## config.mk

```make
export PLATFORM = ihp-sg13g2
export DESIGN_NAME = mul_issue_ctrl
export DESIGN_NICKNAME = d
export VERILOG_FILES = /design/src/rtl/mul_pkg.sv /design/src/rtl/mul_hold_buf.sv /design/src/rtl/mul_issue_ctrl.sv
export SDC_FILE = /design/constraint.sdc
export NUM_CORES = 1
export LEC_CHECK = 0
export BUFFER_PORTS_ARGS = -buffer_cell sg13g2_buf_4
export CAP_MARGIN = 10
export CELL_PAD_IN_SITES_DETAIL_PLACEMENT = 1
export CELL_PAD_IN_SITES_GLOBAL_PLACEMENT = 2
export CORE_ASPECT_RATIO = 1.4
export CORE_MARGIN = 20
export CORE_UTILIZATION = 25
export DETAILED_ROUTE_END_ITERATION = 10
export GPL_ROUTABILITY_DRIVEN = 1
export GPL_TIMING_DRIVEN = 1
export PLACE_DENSITY = 0.73
export REMOVE_ABC_BUFFERS = 1
export SETUP_SLACK_MARGIN = 0.15
export SLEW_MARGIN = 10
export SYNTH_ARGS = -nofsm -noshare
export SYNTH_HDL_FRONTEND = slang
export SYNTH_SLANG_ARGS = --single-unit
export TNS_END_PERCENT = 30
```

## constraint.sdc

```tcl
create_clock -name clk -period 2.2 [get_ports clk]
set_input_delay 0.33 -clock clk [delete_from_list [all_inputs] [get_ports clk]]
set_output_delay 0.33 -clock clk [all_outputs]
set_load 0.01 [all_outputs]
```

## src/rtl/mul_pkg.sv

```systemverilog
// Shared MUL encodings, instruction field positions and controller types.
// Imported by the issue controller, its hold buffer, ucode and the decoder.
package mul_pkg;

  localparam int unsigned INSTR_W = 32;
  localparam int unsigned OPC_W   = 7;
  localparam int unsigned REG_W   = 4;
  localparam int unsigned IMM_W   = 16;
  localparam int unsigned DATA_W  = 32;
  localparam int unsigned TYPE_W  = 2;

  localparam int unsigned OPC_LSB  = 25;
  localparam int unsigned DEST_LSB = 21;
  localparam int unsigned SRC_LSB  = 17;
  localparam int unsigned RS2_LSB  = 13;
  localparam int unsigned IMM_LSB  = 0;

  localparam logic [OPC_W-1:0] OPC_MULI  = 7'b0010011;
  localparam logic [OPC_W-1:0] OPC_MULR  = 7'b0110011;
  localparam logic [OPC_W-1:0] OPC_MULSI = 7'b0011011;
  localparam logic [OPC_W-1:0] OPC_MULSR = 7'b0111011;

  localparam logic [INSTR_W-1:0] NOP_INSTR = {5'b11001, 27'b0};

  localparam logic [TYPE_W-1:0] MT_MULI  = 2'd0;
  localparam logic [TYPE_W-1:0] MT_MULR  = 2'd1;
  localparam logic [TYPE_W-1:0] MT_MULSI = 2'd2;
  localparam logic [TYPE_W-1:0] MT_MULSR = 2'd3;

  typedef enum logic [1:0] {
    IDLE   = 2'd0,
    ISSUE  = 2'd1,
    BUSY   = 2'd2,
    REPLAY = 2'd3
  } mul_state_e;

  // Operand bundle handed to the ucode MUL sequencer.
  typedef struct packed {
    logic [REG_W-1:0]  dest;
    logic [REG_W-1:0]  src;
    logic [IMM_W-1:0]  imm;
    logic [DATA_W-1:0] rdata2;
    logic [TYPE_W-1:0] mtype;
  } mul_op_t;

  function automatic logic is_mul_opc(input logic [OPC_W-1:0] opc);
    return (opc == OPC_MULI) || (opc == OPC_MULR) ||
           (opc == OPC_MULSI) || (opc == OPC_MULSR);
  endfunction

  function automatic logic [TYPE_W-1:0] mul_type_of(input logic [OPC_W-1:0] opc);
    logic [TYPE_W-1:0] t;
    case (opc)
      OPC_MULR:  t = MT_MULR;
      OPC_MULSI: t = MT_MULSI;
      OPC_MULSR: t = MT_MULSR;
      default:   t = MT_MULI;
    endcase
    return t;
  endfunction

endpackage

```

## src/rtl/mul_hold_buf.sv

```systemverilog
// One-entry skid register holding the instruction fetched behind a MUL.
module mul_hold_buf
  import mul_pkg::*;
(
  input  logic               clk,
  input  logic               rst_n,
  input  logic               capture,
  input  logic               clear,
  input  logic [INSTR_W-1:0] din,
  output logic [INSTR_W-1:0] dout,
  output logic               valid
);

  logic [INSTR_W-1:0] data_q, data_d;
  logic               valid_q, valid_d;

  always_comb begin
    data_d  = data_q;
    valid_d = valid_q;
    if (clear) begin
      valid_d = 1'b0;
    end
    if (capture) begin
      data_d  = din;
      valid_d = 1'b1;
    end
  end

  always_ff @(posedge clk or negedge rst_n) begin
    if (!rst_n) begin
      data_q  <= NOP_INSTR;
      valid_q <= 1'b0;
    end else begin
      data_q  <= data_d;
      valid_q <= valid_d;
    end
  end

  assign dout  = data_q;
  assign valid = valid_q;

endmodule

```

## src/rtl/mul_issue_ctrl.sv

```systemverilog
// Detects MUL opcodes between IF/ID and the ucode MUL sequencer: issues start_mul,
// stalls fetch, forwards sequencer instructions and replays the instruction behind the MUL.
module mul_issue_ctrl
  import mul_pkg::*;
#(
  parameter int unsigned TIMEOUT_CYCLES = 1024,
  parameter int unsigned CNT_W          = 11
) (
  input  logic               clk,
  input  logic               rst,
  input  logic [INSTR_W-1:0] if_instr,
  input  logic               if_valid,
  output logic [REG_W-1:0]   rf_raddr2,
  input  logic [DATA_W-1:0]  rf_rdata2,
  input  logic [INSTR_W-1:0] uc_instr,
  input  logic               uc_mux_ctrl,
  input  logic               uc_mul_release,
  output logic               start_mul,
  output logic [REG_W-1:0]   mul_dest,
  output logic [REG_W-1:0]   mul_src,
  output logic [IMM_W-1:0]   mul_imm,
  output logic [DATA_W-1:0]  mul_rdata2,
  output logic [TYPE_W-1:0]  mul_type,
  output logic               fetch_stall,
  output logic [INSTR_W-1:0] id_instr,
  output logic               id_valid,
  output logic               mul_error
);

  localparam logic [CNT_W-1:0] WD_LAST = CNT_W'(TIMEOUT_CYCLES - 1);

  mul_state_e         state_q, state_d;
  mul_op_t            op_q, op_d, cap_op;
  logic               start_mul_q, start_mul_d;
  logic               fetch_stall_q, fetch_stall_d;
  logic               mul_error_q, mul_error_d;
  logic [CNT_W-1:0]   wdog_q, wdog_d;
  logic               rel_q, rel_d;

  logic [INSTR_W-1:0] hold_instr;
  logic               hold_valid, hold_cap, hold_clr;
  logic [INSTR_W-1:0] cap_instr;
  logic [OPC_W-1:0]   cap_opc;
  logic               rel_edge, wd_expired;
  logic [INSTR_W-1:0] id_instr_c;
  logic               id_valid_c;

  mul_hold_buf u_hold_buf (
    .clk     (clk),
    .rst_n   (rst),
    .capture (hold_cap),
    .clear   (hold_clr),
    .din     (if_instr),
    .dout    (hold_instr),
    .valid   (hold_valid)
  );

  // In REPLAY the buffered instruction is the decode candidate; otherwise the fetched one.
  assign cap_instr = (state_q == REPLAY) ? hold_instr : if_instr;
  assign cap_opc   = cap_instr[OPC_LSB +: OPC_W];
  assign rf_raddr2 = cap_instr[RS2_LSB +: REG_W];

  always_comb begin
    cap_op.dest   = cap_instr[DEST_LSB +: REG_W];
    cap_op.src    = cap_instr[SRC_LSB +: REG_W];
    cap_op.imm    = cap_instr[IMM_LSB +: IMM_W];
    cap_op.rdata2 = rf_rdata2;
    cap_op.mtype  = mul_type_of(cap_opc);
  end

  // A release level left high from an earlier MUL must not count, so act on edges only.
  assign rel_d      = uc_mul_release;
  assign rel_edge   = uc_mul_release & ~rel_q;
  assign wd_expired = (wdog_q == WD_LAST);

  always_comb begin
    state_d       = state_q;
    op_d          = op_q;
    start_mul_d   = 1'b0;
    fetch_stall_d = fetch_stall_q;
    mul_error_d   = mul_error_q;
    wdog_d        = wdog_q;
    hold_cap      = 1'b0;
    hold_clr      = 1'b0;
    id_instr_c    = NOP_INSTR;
    id_valid_c    = 1'b0;

    case (state_q)
      IDLE: begin
        id_instr_c = if_instr;
        id_valid_c = if_valid;
        if (if_valid && is_mul_opc(cap_opc)) begin
          op_d          = cap_op;
          start_mul_d   = 1'b1;
          fetch_stall_d = 1'b1;
          id_instr_c    = NOP_INSTR;
          id_valid_c    = 1'b0;
          state_d       = ISSUE;
        end
      end

      ISSUE: begin
        hold_cap = if_valid;
        wdog_d   = '0;
        state_d  = BUSY;
      end

      BUSY: begin
        if (uc_mux_ctrl) begin
          id_instr_c = uc_instr;
          id_valid_c = 1'b1;
        end
        wdog_d = wdog_q + CNT_W'(1);
        // A release in the same cycle as expiry is a normal completion.
        if (rel_edge || wd_expired) begin
          if (!rel_edge) begin
            mul_error_d = 1'b1;
          end
          if (hold_valid) begin
            state_d = REPLAY;
          end else begin
            fetch_stall_d = 1'b0;
            state_d       = IDLE;
          end
        end
      end

      REPLAY: begin
        hold_clr = 1'b1;
        if (is_mul_opc(cap_opc)) begin
          op_d        = cap_op;
          start_mul_d = 1'b1;
          state_d     = ISSUE;
        end else begin
          id_instr_c    = hold_instr;
          id_valid_c    = 1'b1;
          fetch_stall_d = 1'b0;
          state_d       = IDLE;
        end
      end

      default: state_d = IDLE;
    endcase
  end

  always_ff @(posedge clk or negedge rst) begin
    if (!rst) begin
      state_q       <= IDLE;
      op_q          <= '0;
      start_mul_q   <= 1'b0;
      fetch_stall_q <= 1'b0;
      mul_error_q   <= 1'b0;
      wdog_q        <= '0;
      rel_q         <= 1'b0;
    end else begin
      state_q       <= state_d;
      op_q          <= op_d;
      start_mul_q   <= start_mul_d;
      fetch_stall_q <= fetch_stall_d;
      mul_error_q   <= mul_error_d;
      wdog_q        <= wdog_d;
      rel_q         <= rel_d;
    end
  end

  assign start_mul   = start_mul_q;
  assign mul_dest    = op_q.dest;
  assign mul_src     = op_q.src;
  assign mul_imm     = op_q.imm;
  assign mul_rdata2  = op_q.rdata2;
  assign mul_type    = op_q.mtype;
  assign fetch_stall = fetch_stall_q;
  assign mul_error   = mul_error_q;

  // Decode side sees a NOP bubble for as long as reset is held.
  assign id_instr = rst ? id_instr_c : NOP_INSTR;
  assign id_valid = rst & id_valid_c;

endmodule

```

# Yosys cells after proc, flatten, opt, wreduce, memory -nomap -nowiden
# Index checks and enable logic that the tools add are counted.
# totals
regBits	108
in_bits	101
word_cells	77
output_inout_bits	98
# classes
bitwise	4
add_sub_neg	1
eq_ne	13
n_reduce_logical	14
n_mux	32
# op_table
cell	count
32-bit two-way mux	5
58-bit two-way mux	2
58-bit one-hot mux with 2 select lines	1
32-bit one-hot mux with 3 select lines	1
11-bit one-hot mux with 2 select lines	1
7-bit by 5-bit == test with 1-bit output (second input constant)	2
7-bit by 6-bit == test with 1-bit output (second input constant)	2
1-bit two-way mux	14
11-bit by 1-bit adder with 11-bit output (second input constant)	1
11-bit by 10-bit == test with 1-bit output (second input constant)	1
2-bit inequality test (second input constant)	4
2-bit one-hot mux with 4 select lines	1
2-bit two-way mux	3
1-bit one-hot mux with 3 select lines	2
2-bit one-hot mux with 3 select lines	1
3-bit AND reduction	2
2-bit nonzero test	3
5-bit AND reduction	1
2-bit == test (second input constant)	2
1-bit logical OR	4
3-bit nonzero test	1
1-bit bitwise AND	2
2-bit by 1-bit == test with 1-bit output (second input constant)	1
2-bit zero test	1
other kinds (5)	6

# Logic depth before layout (Yosys ltp)
# Gate-level depths: netlist of the first run.
# depth
ltp_word	10
depth_mapped	9
ltp_nobuf	4

# Cells and area by module
# Synthesis of the first run repeated with hierarchy kept, for this count alone.
# hier_totals
hier_cells	546
hier_area_um2	10315.6
# modules_own_cells
mod	area_each_um2	cells_each	seq_area_each_um2	instances
mul_issue_ctrl	7897.0	469	3674.2	1
mul_hold_buf	2418.6	77	1616.6	1

# Least setup slack after synthesis of the first run
# No wires, ideal clock.
# synth_timing
path_type	input to register
start	input port if_instr[29]
end	register op_q, in the netlist mul_dest[3]
required_ps	2078
slack_ps	899
arrival_time_ps	1180
path_buffers	4
setup_time_ps	122
cell_stages	8
path_cell_list	and3_2 > nand3_1 > buf_1 > o21ai_1 > buf_8 > buf_16 > buf_16 > mux2_1
# synth_via
elab_chain_cells	8
word_cells_on_any_way	12
# synth_rtl
item	line_no	text
start: declaration	mul_issue_ctrl.sv:11	input logic [INSTR_W-1:0] if_instr,
32-bit two-way mux *	mul_issue_ctrl.sv:59	assign cap_instr = (state_q == REPLAY) ? hold_instr : if_instr;
7-bit by 5-bit == test with 1-bit output / 7-bit by 6-bit == test with 1-bit output (equally long branches)	mul_pkg.sv:47	return (opc == OPC_MULI) || (opc == OPC_MULR) ||
1-bit logical OR (2 in a row)	mul_pkg.sv:47	
1-bit logical OR *	mul_pkg.sv:48	(opc == OPC_MULSI) || (opc == OPC_MULSR);
1-bit logical AND	mul_issue_ctrl.sv:92	if (if_valid && is_mul_opc(cap_opc)) begin
2-bit inequality test (no source line)	--	
3-bit AND reduction (no source line) *	--	
end signal: assignment	mul_issue_ctrl.sv:157	op_q <= op_d;
end: declaration	mul_issue_ctrl.sv:33	mul_op_t op_q, op_d, cap_op;
# Every way passes the cells marked *; elsewhere a longest branch is shown, timed or not.
# A chain may end at the register's enable or synchronous reset.

# Final worst setup path of the first run
# layout_timing
start	register state_q[0]
end	output port id_instr[1]
# layout_via
elab_chain_cells	10
word_cells_on_any_way	16
# layout_rtl
item	line_no	text
start: declaration	mul_issue_ctrl.sv:32	mul_state_e state_q, state_d;
start signal: assignment	mul_issue_ctrl.sv:156	state_q <= state_d;
2-bit == test	mul_issue_ctrl.sv:59, mul_issue_ctrl.sv:88	
32-bit two-way mux	mul_issue_ctrl.sv:59	
7-bit by 5-bit == test with 1-bit output / 7-bit by 6-bit == test with 1-bit output (equally long branches)	mul_pkg.sv:47	
1-bit logical OR (2 in a row)	mul_pkg.sv:47	
1-bit logical OR	mul_pkg.sv:48	
1-bit logical AND	mul_issue_ctrl.sv:92	
32-bit two-way mux	mul_issue_ctrl.sv:92	
32-bit one-hot mux with 3 select lines *	mul_issue_ctrl.sv:88	case (state_q)
32-bit two-way mux *	mul_issue_ctrl.sv:176	assign id_instr = rst ? id_instr_c : NOP_INSTR;
end: declaration	mul_issue_ctrl.sv:25	output logic [INSTR_W-1:0] id_instr,
# Marked as above.

==> results by group, run 1 <==
Run status
  – Status: finished with violations
  – Violated checks: max-fanout violations

Global routing
  – GRT Overall Usage: 0.06799
  – Vias in the first global route: 5,095
  – Gr ovfl total: 0
  – Largest net degree at the start of global routing: 17
  – Initial antenna violation count: 0
  – First-pass GRT wire length: 42,750 um

Synth
  – Cell count after synthesis: 494
  – Cells taking the most area after synthesis: dfrbpq_1, mux2_1, a21oi_1
  – Share of the synthesized area in the top cell type: 0.5306
  – Top-count cell post-synth: mux2_1
  – YS warnings: 1
  – Post-Syn Area: 9972 um2
  – Syn Area/Cell: 20.19 um2
  – Post-synthesis sequential area ratio: 0.5306
  – Unique masters post-synth: 26
  – Main synth FF type: dfrbpq_1
  – Synthesized flop and latch total: 108
  – Top cell type by total area after synthesis: dfrbpq_1
  – Post-synth top cells: mux2_1, dfrbpq_1, a21oi_1

Critical path
  – Crit path max fanout: 8
  – Worst r2r src: state_q[1]
  – Critical Path RT: 1.87 ns
  – Cell depth of the worst setup path: 7
  – Critical Path AT: 1.59 ns
  – Critical path class: flop to output port
  – Reg2reg setup slack: 0.59 ns
  – Crit. End Element: output port
  – Cell mode on critical path: buf_1
  – Reg-to-Reg End: mul_rdata2[23]
  – Bufs and invs on worst path: 4
  – Nature of the critical path startpoint: flop
  – CP startpoint: state_q[0]
  – Cells along the critical path: buf_1, nor2_1, buf_1, buf_1, nand3_1, a21oi_1, buf_4
  – R2r worst-path depth: 8
  – Max incr delay on CP: 0.23 ns
  – Critical-path top delay cell: buf_1
  – Worst Setup EP: id_instr[1]
  – CP top delay family: buffers and inverters

Clocking
  – Max Root-Sink Buffers: 2
  – H-tree levels: 4
  – Root buffer cell: buf_8
  – Worst-Skew Late Latency: 0.30 ns
  – Clock sinks: 108
  – Reg clk slew, reported paths: 0.03 ns
  – CTS tree: done
  – CTS Buf Count: 17

Flow run
  – MaxCap Viol Count: 0

Pwr
  – Clock share of power: 0.212
  – Combinational share of power: 0.290
  – Internal: 0.005990 W
  – Worst ir drop on vdd: 6.493 mV
  – PD cells: 586.9 nW/um2
  – Reg power frac: 0.499
  – Net Sw Power: 0.002012 W
  – Sw Share: 0.2514
  – Pwr Total: 0.008004 W
  – Leakage: 1627 nW

Die
  – Row count: 61
  – Die width: 208.8 um
  – Starting Density: 0.2567
  – Core box area: 38,850 um2
  – Die area: 57,690 um2
  – Tapcell Cnt: 0
  – I/O Pins: 199
  – Die H: 276.3 um

Timing
  – Tcrit/Tclk final: 0.8739
  – WHS: 0.1235 ns
  – Layout Skew: 0.002621 ns
  – Slew Viols, Final: 0
  – Max-fanout violation count: 1
  – Crit path time final: 1.923 ns
  – Slew margin rel.: 0.8277
  – Max Fclk: 520.1 MHz
  – Unrepaired setup endpoints after global routing: yes
  – Final setup vio count: 0
  – Final Hold Viols: 0
  – Slew @ Worst Pin: 0.4321 ns

Placed design
  – DP HPWL: 24,380 um
  – Port Buffers: 198
  – DP Cell Count: 719
  – DP Area: 12,840 um2
  – GP Congestion: 0.5046

Drt
  – DR WL/cell: 39.95 um
  – Routed vias: 4,693
  – Metal4 WL: 126 um
  – Antenna-violating nets left: 0
  – DRT Pass-1 Iters: 4
  – Avg Vias per Cell: 6.325
  – DRC viols: 0
  – Routed wire length: 29,640 um
  – Metal3 wire length: 13,530 um
  – Iter 0 DRT Violations: 190
  – Routed Metal2 length: 15,990 um

Worst hold path
  – Hold Crit Class: input port to flop

Finish
  – Design Area, Final: 13,640 um2
  – FF/Latch Area: 5291 um2
  – Share of layout cells above drive strength 1: 0.3059
  – Area grow syn2layout: 36.75%
  – ANT cells: 0
  – Multi-input logic area: 4057 um2
  – Layout Cells excl Fill: 742
  – Fillers: 2,651
  – Fin nets: 841
-- area by class of cell --
cell class / instances / share of cell area
Clock buffer: 17 / 0.05495
Clock inverter: 4 / 0.001597
Sequential cell: 108 / 0.3880
Multi-Input combinational cell: 327 / 0.2975
Inverter: 12 / 0.004790
Timing Repair Buffer: 274 / 0.2532
-- logic make-up after synthesis --
| family | count (synthesis) | share of synthesized area |
|---|---|---|
| muxes | 112 | 0.2038 |
| and+or+nand+nor | 107 | 0.09699 |
| DFF | 108 | 0.5306 |
| buffers and inverters | 59 | 0.06333 |
| AOI/OAI and AO/OA | 108 | 0.1052 |
-- state kept, by name (all words and copies together) (netlist names), 2 cells and up --
signal,cells
mul_dest,4
mul_rdata2,32
mul_src,4
u_hold_buf.dout,32
wdog_q,11
state_q,2
mul_imm,16
mul_type,2
-- cell usage in the layout (no fill, tap or decap), types with 6 or more instances in the layout --
master	count
nor3_1	6
mux2_1	112
nand4_1	6
nand2_1	18
a21oi_1	44
nor2_1	7
dfrbpq_1	108
buf_2	6
a22oi_1	37
buf_1	69
buf_16	16
buf_4	198
inv_1	16
o21ai_1	25
nand3_1	41
nor2b_1	8
-- routing by layer --
metal | vias to the layer above | GRT usage | share of wire
Metal1 | 2370 | - | -
Metal5 | - | 0 | 0
Metal4 | 0 | 0 | 0.0043
Metal2 | 2294 | 0.1715 | 0.54
Metal3 | 29 | 0.1062 | 0.46
-- power groups by stage --
stage / combinational, W / sequential (W) / clock, W
global placement: 0.00230 / 0.00398 / 0
finish: 0.00232 / 0.00399 / 0.00169
detailed placement: 0.00233 / 0.00402 / 0
CTS: 0.00235 / 0.00400 / 0.00173
floorplan: 0.000981 / 0.00400 / 0
global route: 0.00253 / 0.00405 / 0.00180
-- repair_timing --
| item | CTS | global route |
|---|---|---|
| hold buffers | 0 | 0 |
| resized for setup | 2 | 1 |
| endpoints found under the setup margin | 27 | 22 |
| setup buffers | 0 | 2 |
| pin swaps | 0 | 1 |
-- how the worst min path moves through the flow --
stage / slack [ns] / from / endpoint / depth (start not counted)
detailed placement: 0.29 / mul_error / mul_error / 1
global placement: 0.29 / mul_error / mul_error / 1
finish: 0.12 / uc_mul_release / rel_q / 1
global route: 0.09 / uc_mul_release / rel_q / 1
floorplan: 0.28 / u_hold_buf.dout[30] / u_hold_buf.dout[30] / 2
CTS: 0.11 / uc_mul_release / rel_q / 1
-- worst register-to-register path, stage delays in order (launching register included) --
cell	delay, ns
dfrbpq_1	0.20
buf_1	0.15
and2_2	0.14
nand3_1	0.14
o21ai_1	0.12
buf_8	0.13
buf_2	0.14
buf_1	0.25
mux2_1	0.22
-- metrics by stage --
stage / setup slack, ns / TNS (ns) / utilization
5_1_grt: 0.09915 / 0 / 0.3510
3_5_place_dp: 0.3490 / 0 / 0.3305
2_1_floorplan: -1.824 / -107.62 / -
4_1_cts: 0.1856 / 0 / 0.3506
6_report: 0.2775 / 0 / 0.3510
3_3_place_gp: 0.3655 / 0 / 0.3305
(Power assumes the default switching activity.)
==> inputs of run 2 (changes only) <==
Settings changed: BUFFER_PORTS_ARGS -buffer_cell sg13g2_buf_4 to -buffer_cell sg13g2_buf_1, CORE_MARGIN 20 to 25.
==> run 2 against run 1 <==
Effect of this change:
- the run still ends with max-fanout violations unresolved
- final area fell by 11%
- worst setup slack lost 0.014 ns
- die area up 8.6%
- clock power hardly changed
- sequential power decreased by 1%
- clock-buffer cell count is the same
- final cell count decreased by 0.54%
- combinational power down 19%
- critical endpoint is now id_instr[0]
- largest cell class unchanged
- largest power group unchanged
- highest routed layer unchanged
==> results by group, run 2 (synthesized netlist as in run 1, its figures left out) <==
Drt
  – DRC viols: 0
  – Iter 0 DRT Violations: 221
  – Metal4 WL: 606 um
  – Routed Metal2 length: 14,230 um
  – Routed wire length: 27,660 um
  – Routed vias: 4,605
  – DR WL/cell: 37.47 um
  – DRT Pass-1 Iters: 4
  – Avg Vias per Cell: 6.240
  – Antenna-violating nets left: 0
  – Metal3 wire length: 12,810 um

Finish
  – Share of layout cells above drive strength 1: 0.04607
  – ANT cells: 0
  – Final core utilization: 0.3099
  – Most frequent cells in the layout: buf_1, mux2_1, dfrbpq_1, a21oi_1, nand3_1
  – Fin nets: 837
  – Commonest non-fill, non-tap cell in the layout: buf_1
  – Area grow syn2layout: 22.34%
  – Layout Cells excl Fill: 738

Global routing
  – Initial antenna violation count: 1
  – Metal4 usage: 0.0008477
  – Metal3 Use GR: 0.09699
  – Busiest layer in global routing: Metal2
  – Metal2 Usage GRT: 0.1450
  – Largest net degree at the start of global routing: 17
  – Vias in the first global route: 5,041
  – First-pass GRT wire length: 40,360 um
  – GRT Overall Usage: 0.05941
  – Gr ovfl total: 0

Die
  – Row count: 62
  – Tapcell Cnt: 0
  – Starting Density: 0.2533
  – Die width: 218.8 um
  – Core box area: 39,370 um2
  – Die area: 62,640 um2
  – I/O Pins: 199
  – Die H: 286.3 um

Worst hold path
  – Min-delay src: uc_mul_release
  – Hold Crit Depth: 1
  – Hold Crit Class: input port to flop
  – Hold Path End: rel_q

Critical path
  – Bufs and invs on worst path: 4
  – Critical Path RT: 1.87 ns
  – Critical path class: flop to output port
  – Crit path max fanout: 8
  – R2r worst-path depth: 6
  – Worst r2r src: state_q[0]
  – Critical-path top delay cell: dfrbpq_1
  – CP top delay family: buffers and inverters
  – Reg2reg setup slack: 0.70 ns
  – Cells along the critical path: buf_2, nor2b_2, and2_2, buf_4, buf_2, a22oi_1, a21oi_1, buf_1
  – Reg-to-Reg End: mul_rdata2[5]
  – Nature of the critical path startpoint: flop
  – Crit. End Element: output port
  – Max incr delay on CP: 0.22 ns
  – Cell mode on critical path: buf_2
  – Critical Path AT: 1.61 ns

Timing
  – Crit path time final: 1.936 ns
  – Slew Viols, Final: 0
  – Max-fanout violation count: 1
  – Slew @ Worst Pin: 0.3194 ns
  – Layout Skew: 0.005091 ns
  – Tcrit/Tclk final: 0.8802
  – Max Fclk: 516.4 MHz
  – Unrepaired setup endpoints after global routing: no
  – Final Hold Viols: 0
  – Slew margin rel.: 0.8726
  – Final setup vio count: 0

Pwr
  – Sw Share: 0.2534
  – PD cells: 615.0 nW/um2
  – Leakage: 1700 nW
  – Clock share of power: 0.222
  – Internal: 0.005600 W
  – Net Sw Power: 0.001901 W
  – Worst ir drop on vdd: 3.799 mV
  – Reg power frac: 0.527
  – Combinational share of power: 0.251

Clocking
  – CTS Buf Count: 17
  – H-tree levels: 4
  – Clock sinks: 108
  – Max Root-Sink Buffers: 2
  – CTS tree: done
  – Root buffer cell: buf_8
  – Worst-Skew Late Latency: 0.30 ns
  – Reg clk slew, reported paths: 0.03 ns

Run status
  – Violated checks: max-fanout violations
  – Status: finished with violations

Placed design
  – Port Buffers: 198
  – GP Congestion: 0.5862
  – DP Cell Count: 716
  – DP HPWL: 23,050 um

Flow run
  – MaxCap Viol Count: 0
## run 2: metal layers
metal / part of all wire / vias to the layer above
Metal5: 0 / -
Metal4: 0.022 / 0
Metal1: - / 2359
Metal2: 0.51 / 2191
Metal3: 0.46 / 55
## run 2: repair_timing
action,CTS,global route
hold buffers,0,0
endpoints found under the setup margin,15,18
setup buffers,0,1
resized for setup,3,4
## run 2: worst max path at each step
| stage | slack (ns) | from | depth (start not counted) | endpoint |
|---|---|---|---|---|
| final | 0.26 | state_q[1] | 8 | id_instr[0] |
| after global routing | 0.16 | state_q[1] | 8 | id_instr[29] |
| after CTS | 0.16 | state_q[1] | 7 | id_instr[15] |
| after detailed placement | 0.39 | if_instr[29] | 8 | id_instr[15] |
| after global placement | 0.42 | state_q[0] | 6 | id_instr[18] |
| after floorplan | -1.82 | if_instr[29] | 4 | mul_dest[0] |
## run 2: final cells by class
cell class	count	area (um2)
Fill cell	2829	27170
Sequential cell	108	5291
Multi-Input combinational cell	327	4064
Timing Repair Buffer	270	2009
Clock buffer	17	749.3
Inverter	12	65.32
Clock inverter	4	21.77
## run 2: through the flow
step | setup WS, ns | total power [W] | cell area [um2] | setup TNS, ns | hold WS, ns
global route | 0.1591 | 0.007908 | 12200 | 0 | 0.1239
finish | 0.2636 | 0.007502 | 12200 | 0 | 0.1393
global placement | 0.4232 | 0.005849 | 11380 | 0 | 0.2768
detailed placement | 0.3909 | 0.005880 | 11380 | 0 | 0.2815
CTS | 0.1550 | 0.007576 | 12170 | 0 | 0.1303
floorplan | -1.824 | 0.004985 | 9406 | -107.62 | 0.2751
## run 2: power groups by stage
stage          Clock (W)  Combinational, W  Sequential [W]
4_1_cts          0.00170           0.00192         0.00396
5_1_grt          0.00178           0.00210         0.00403
2_1_floorplan          0          0.000981         0.00400
3_3_place_gp           0           0.00189         0.00396
6_report         0.00167           0.00188         0.00395
3_5_place_dp           0           0.00190         0.00398
==> inputs of run 3 (changes only) <==
Settings changed: CORE_ASPECT_RATIO 1.4 to 1.1.
Clock period 2.2 ns to 2 ns, I/O delays scaled along.
==> run 3 against run 2 <==
Effect of this change:
- worst setup slack improved by 0.047 ns
- the run still ends with max-fanout violations unresolved
- power rose by 11%
- flip-flop and latch count did not move
- non-clock buffer count rose by 4
==> results by group, run 3 (synthesized netlist as in run 1, its figures left out) <==
Critical path
  – Critical path class: flop to output port
  – Critical Path RT: 1.70 ns
  – Crit. End Element: output port
  – Critical Path AT: 1.39 ns
  – Crit path max fanout: 8
  – Nature of the critical path startpoint: flop

Die
  – Tapcell Cnt: 0
  – Die H: 259.5 um
  – Core box area: 39,420 um2
  – Starting Density: 0.2530
  – Die area: 62,380 um2
  – I/O Pins: 199
  – Row count: 55
  – Die width: 240.4 um

Clocking
  – Hold-fix buffers at CTS: 0
  – Max Root-Sink Buffers: 2
  – H-tree levels: 4
  – Reg clk slew, reported paths: 0.03 ns
  – Clock sinks: 108
  – CTS Buf Count: 17
  – Root buffer cell: buf_8
  – Worst-Skew Late Latency: 0.30 ns
  – CTS tree: done

Finish
  – Commonest non-fill, non-tap cell in the layout: buf_1
  – Share of layout cells above drive strength 1: 0.05930
  – Fillers: 2,837
  – Area grow syn2layout: 23.07%
  – ANT cells: 0
  – Final core utilization: 0.3113
  – Fin nets: 841
  – Design Area, Final: 12,270 um2
  – Most frequent cells in the layout: buf_1, mux2_1, dfrbpq_1, a21oi_1, nand3_1

Global routing
  – Vias in the first global route: 5,147
  – Largest net degree at the start of global routing: 17
  – Gr ovfl total: 0
  – Metal4 usage: 0
  – Busiest layer in global routing: Metal2
  – First-pass GRT wire length: 41,380 um
  – Initial antenna violation count: 0
  – Metal3 Use GR: 0.1039
  – Metal2 Usage GRT: 0.1403
  – GRT Overall Usage: 0.06025

Timing
  – Max Fclk: 591.9 MHz
  – Final Hold Viols: 0
  – Slew Viols, Final: 0
  – Setup WS post-layout: 0.3106 ns
  – Fin Setup TNS: 0 ns
  – Slew margin rel.: 0.8658
  – Crit path time final: 1.689 ns
  – Tcrit/Tclk final: 0.8447
  – Max-fanout violation count: 1
  – Slew @ Worst Pin: 0.3365 ns
  – Final setup vio count: 0
  – Layout Skew: 0.009557 ns
  – Unrepaired setup endpoints after global routing: yes

Run status
  – Violated checks: max-fanout violations
  – Status: finished with violations

Drt
  – DRC viols: 0
  – Metal3 wire length: 13,720 um
  – Antenna-violating nets left: 0
  – DRT Pass-1 Iters: 4
  – Routed wire length: 28,480 um
  – Avg Vias per Cell: 6.224
  – Iter 0 DRT Violations: 197
  – Routed vias: 4,618
  – Routed Metal2 length: 14,550 um
  – DR WL/cell: 38.38 um
  – Metal4 WL: 211 um

Pwr
  – PD cells: 677.7 nW/um2
  – Leakage: 1698 nW
  – Worst ir drop on vdd: 6.215 mV

Placed design
  – DP Worst Slack: 0.2305 ns
  – Port Buffers: 198
  – DP Area: 11,420 um2
  – DP HPWL: 23,440 um
  – GP Congestion: 0.6051

Flow run
  – MaxCap Viol Count: 0

Worst hold path
  – Hold Crit Class: input port to flop
-- run 3: power breakdown --
| group | switching [W] | internal [W] | total, W |
|---|---|---|---|
| Clock | 0.000631 | 0.00120 | 0.00184 |
| Combinational | 0.00114 | 0.000988 | 0.00213 |
| Sequential | 0.000351 | 0.00400 | 0.00435 |
-- run 3: final timing paths --
check | to | slack (ns) | cells after the start | from
setup / recovery | id_instr[0] | 0.31 | 7 | state_q[1]
hold / removal | rel_q | 0.10 | 1 | uc_mul_release
setup reg to reg | mul_imm[1] | 0.49 | 7 | state_q[1]
hold reg to reg | mul_error | 0.29 | 1 | mul_error
max in group asynchronous | mul_dest[3] | 0.82 | 4 | rst
min in group asynchronous | mul_imm[15] | 0.35 | 1 | rst
-- run 3: critical path, cell delays in order (launching register included) --
cell and delay [ns]:
dfrbpq_1 0.25, nor2b_2 0.16, and2_2 0.15, buf_4 0.14, buf_4 0.13, a22oi_1 0.06, a21oi_1 0.09, buf_1 0.12
-- run 3: cell type report --
class / instances / area, um2 / area share
sequential: 108 / 5291 / 0.4311
multi-input combinational: 327 / 4064 / 0.3312
timing repair buffer: 274 / 2081 / 0.1696
clock buffer: 17 / 749.3 / 0.06106
inverter: 12 / 65.32 / 0.005322
clock inverter: 4 / 21.77 / 0.001774
-- run 3: timing repair --
| item | CTS | global route |
|---|---|---|
| pin swaps | 1 | 0 |
| setup endpoints to repair | 22 | 31 |
| resized for setup | 5 | 15 |
| setup buffers | 1 | 0 |
| cloned | 0 | 0 |
-- run 3: layer usage --
layer,part of all wire,vias to the layer above
Metal5,0,-
Metal4,0.0074,0
Metal3,0.48,35
Metal2,0.51,2217
Metal1,-,2366
-- run 3: stage by stage --
stage	cells	hold slack (ns)	total power, W
after floorplan	447	0.2751	0.005483
after global placement	720	0.2800	0.006480
after detailed placement	720	0.2823	0.006493
after CTS	742	0.09625	0.008384
after global routing	742	0.09005	0.008761
final	742	0.1030	0.008317
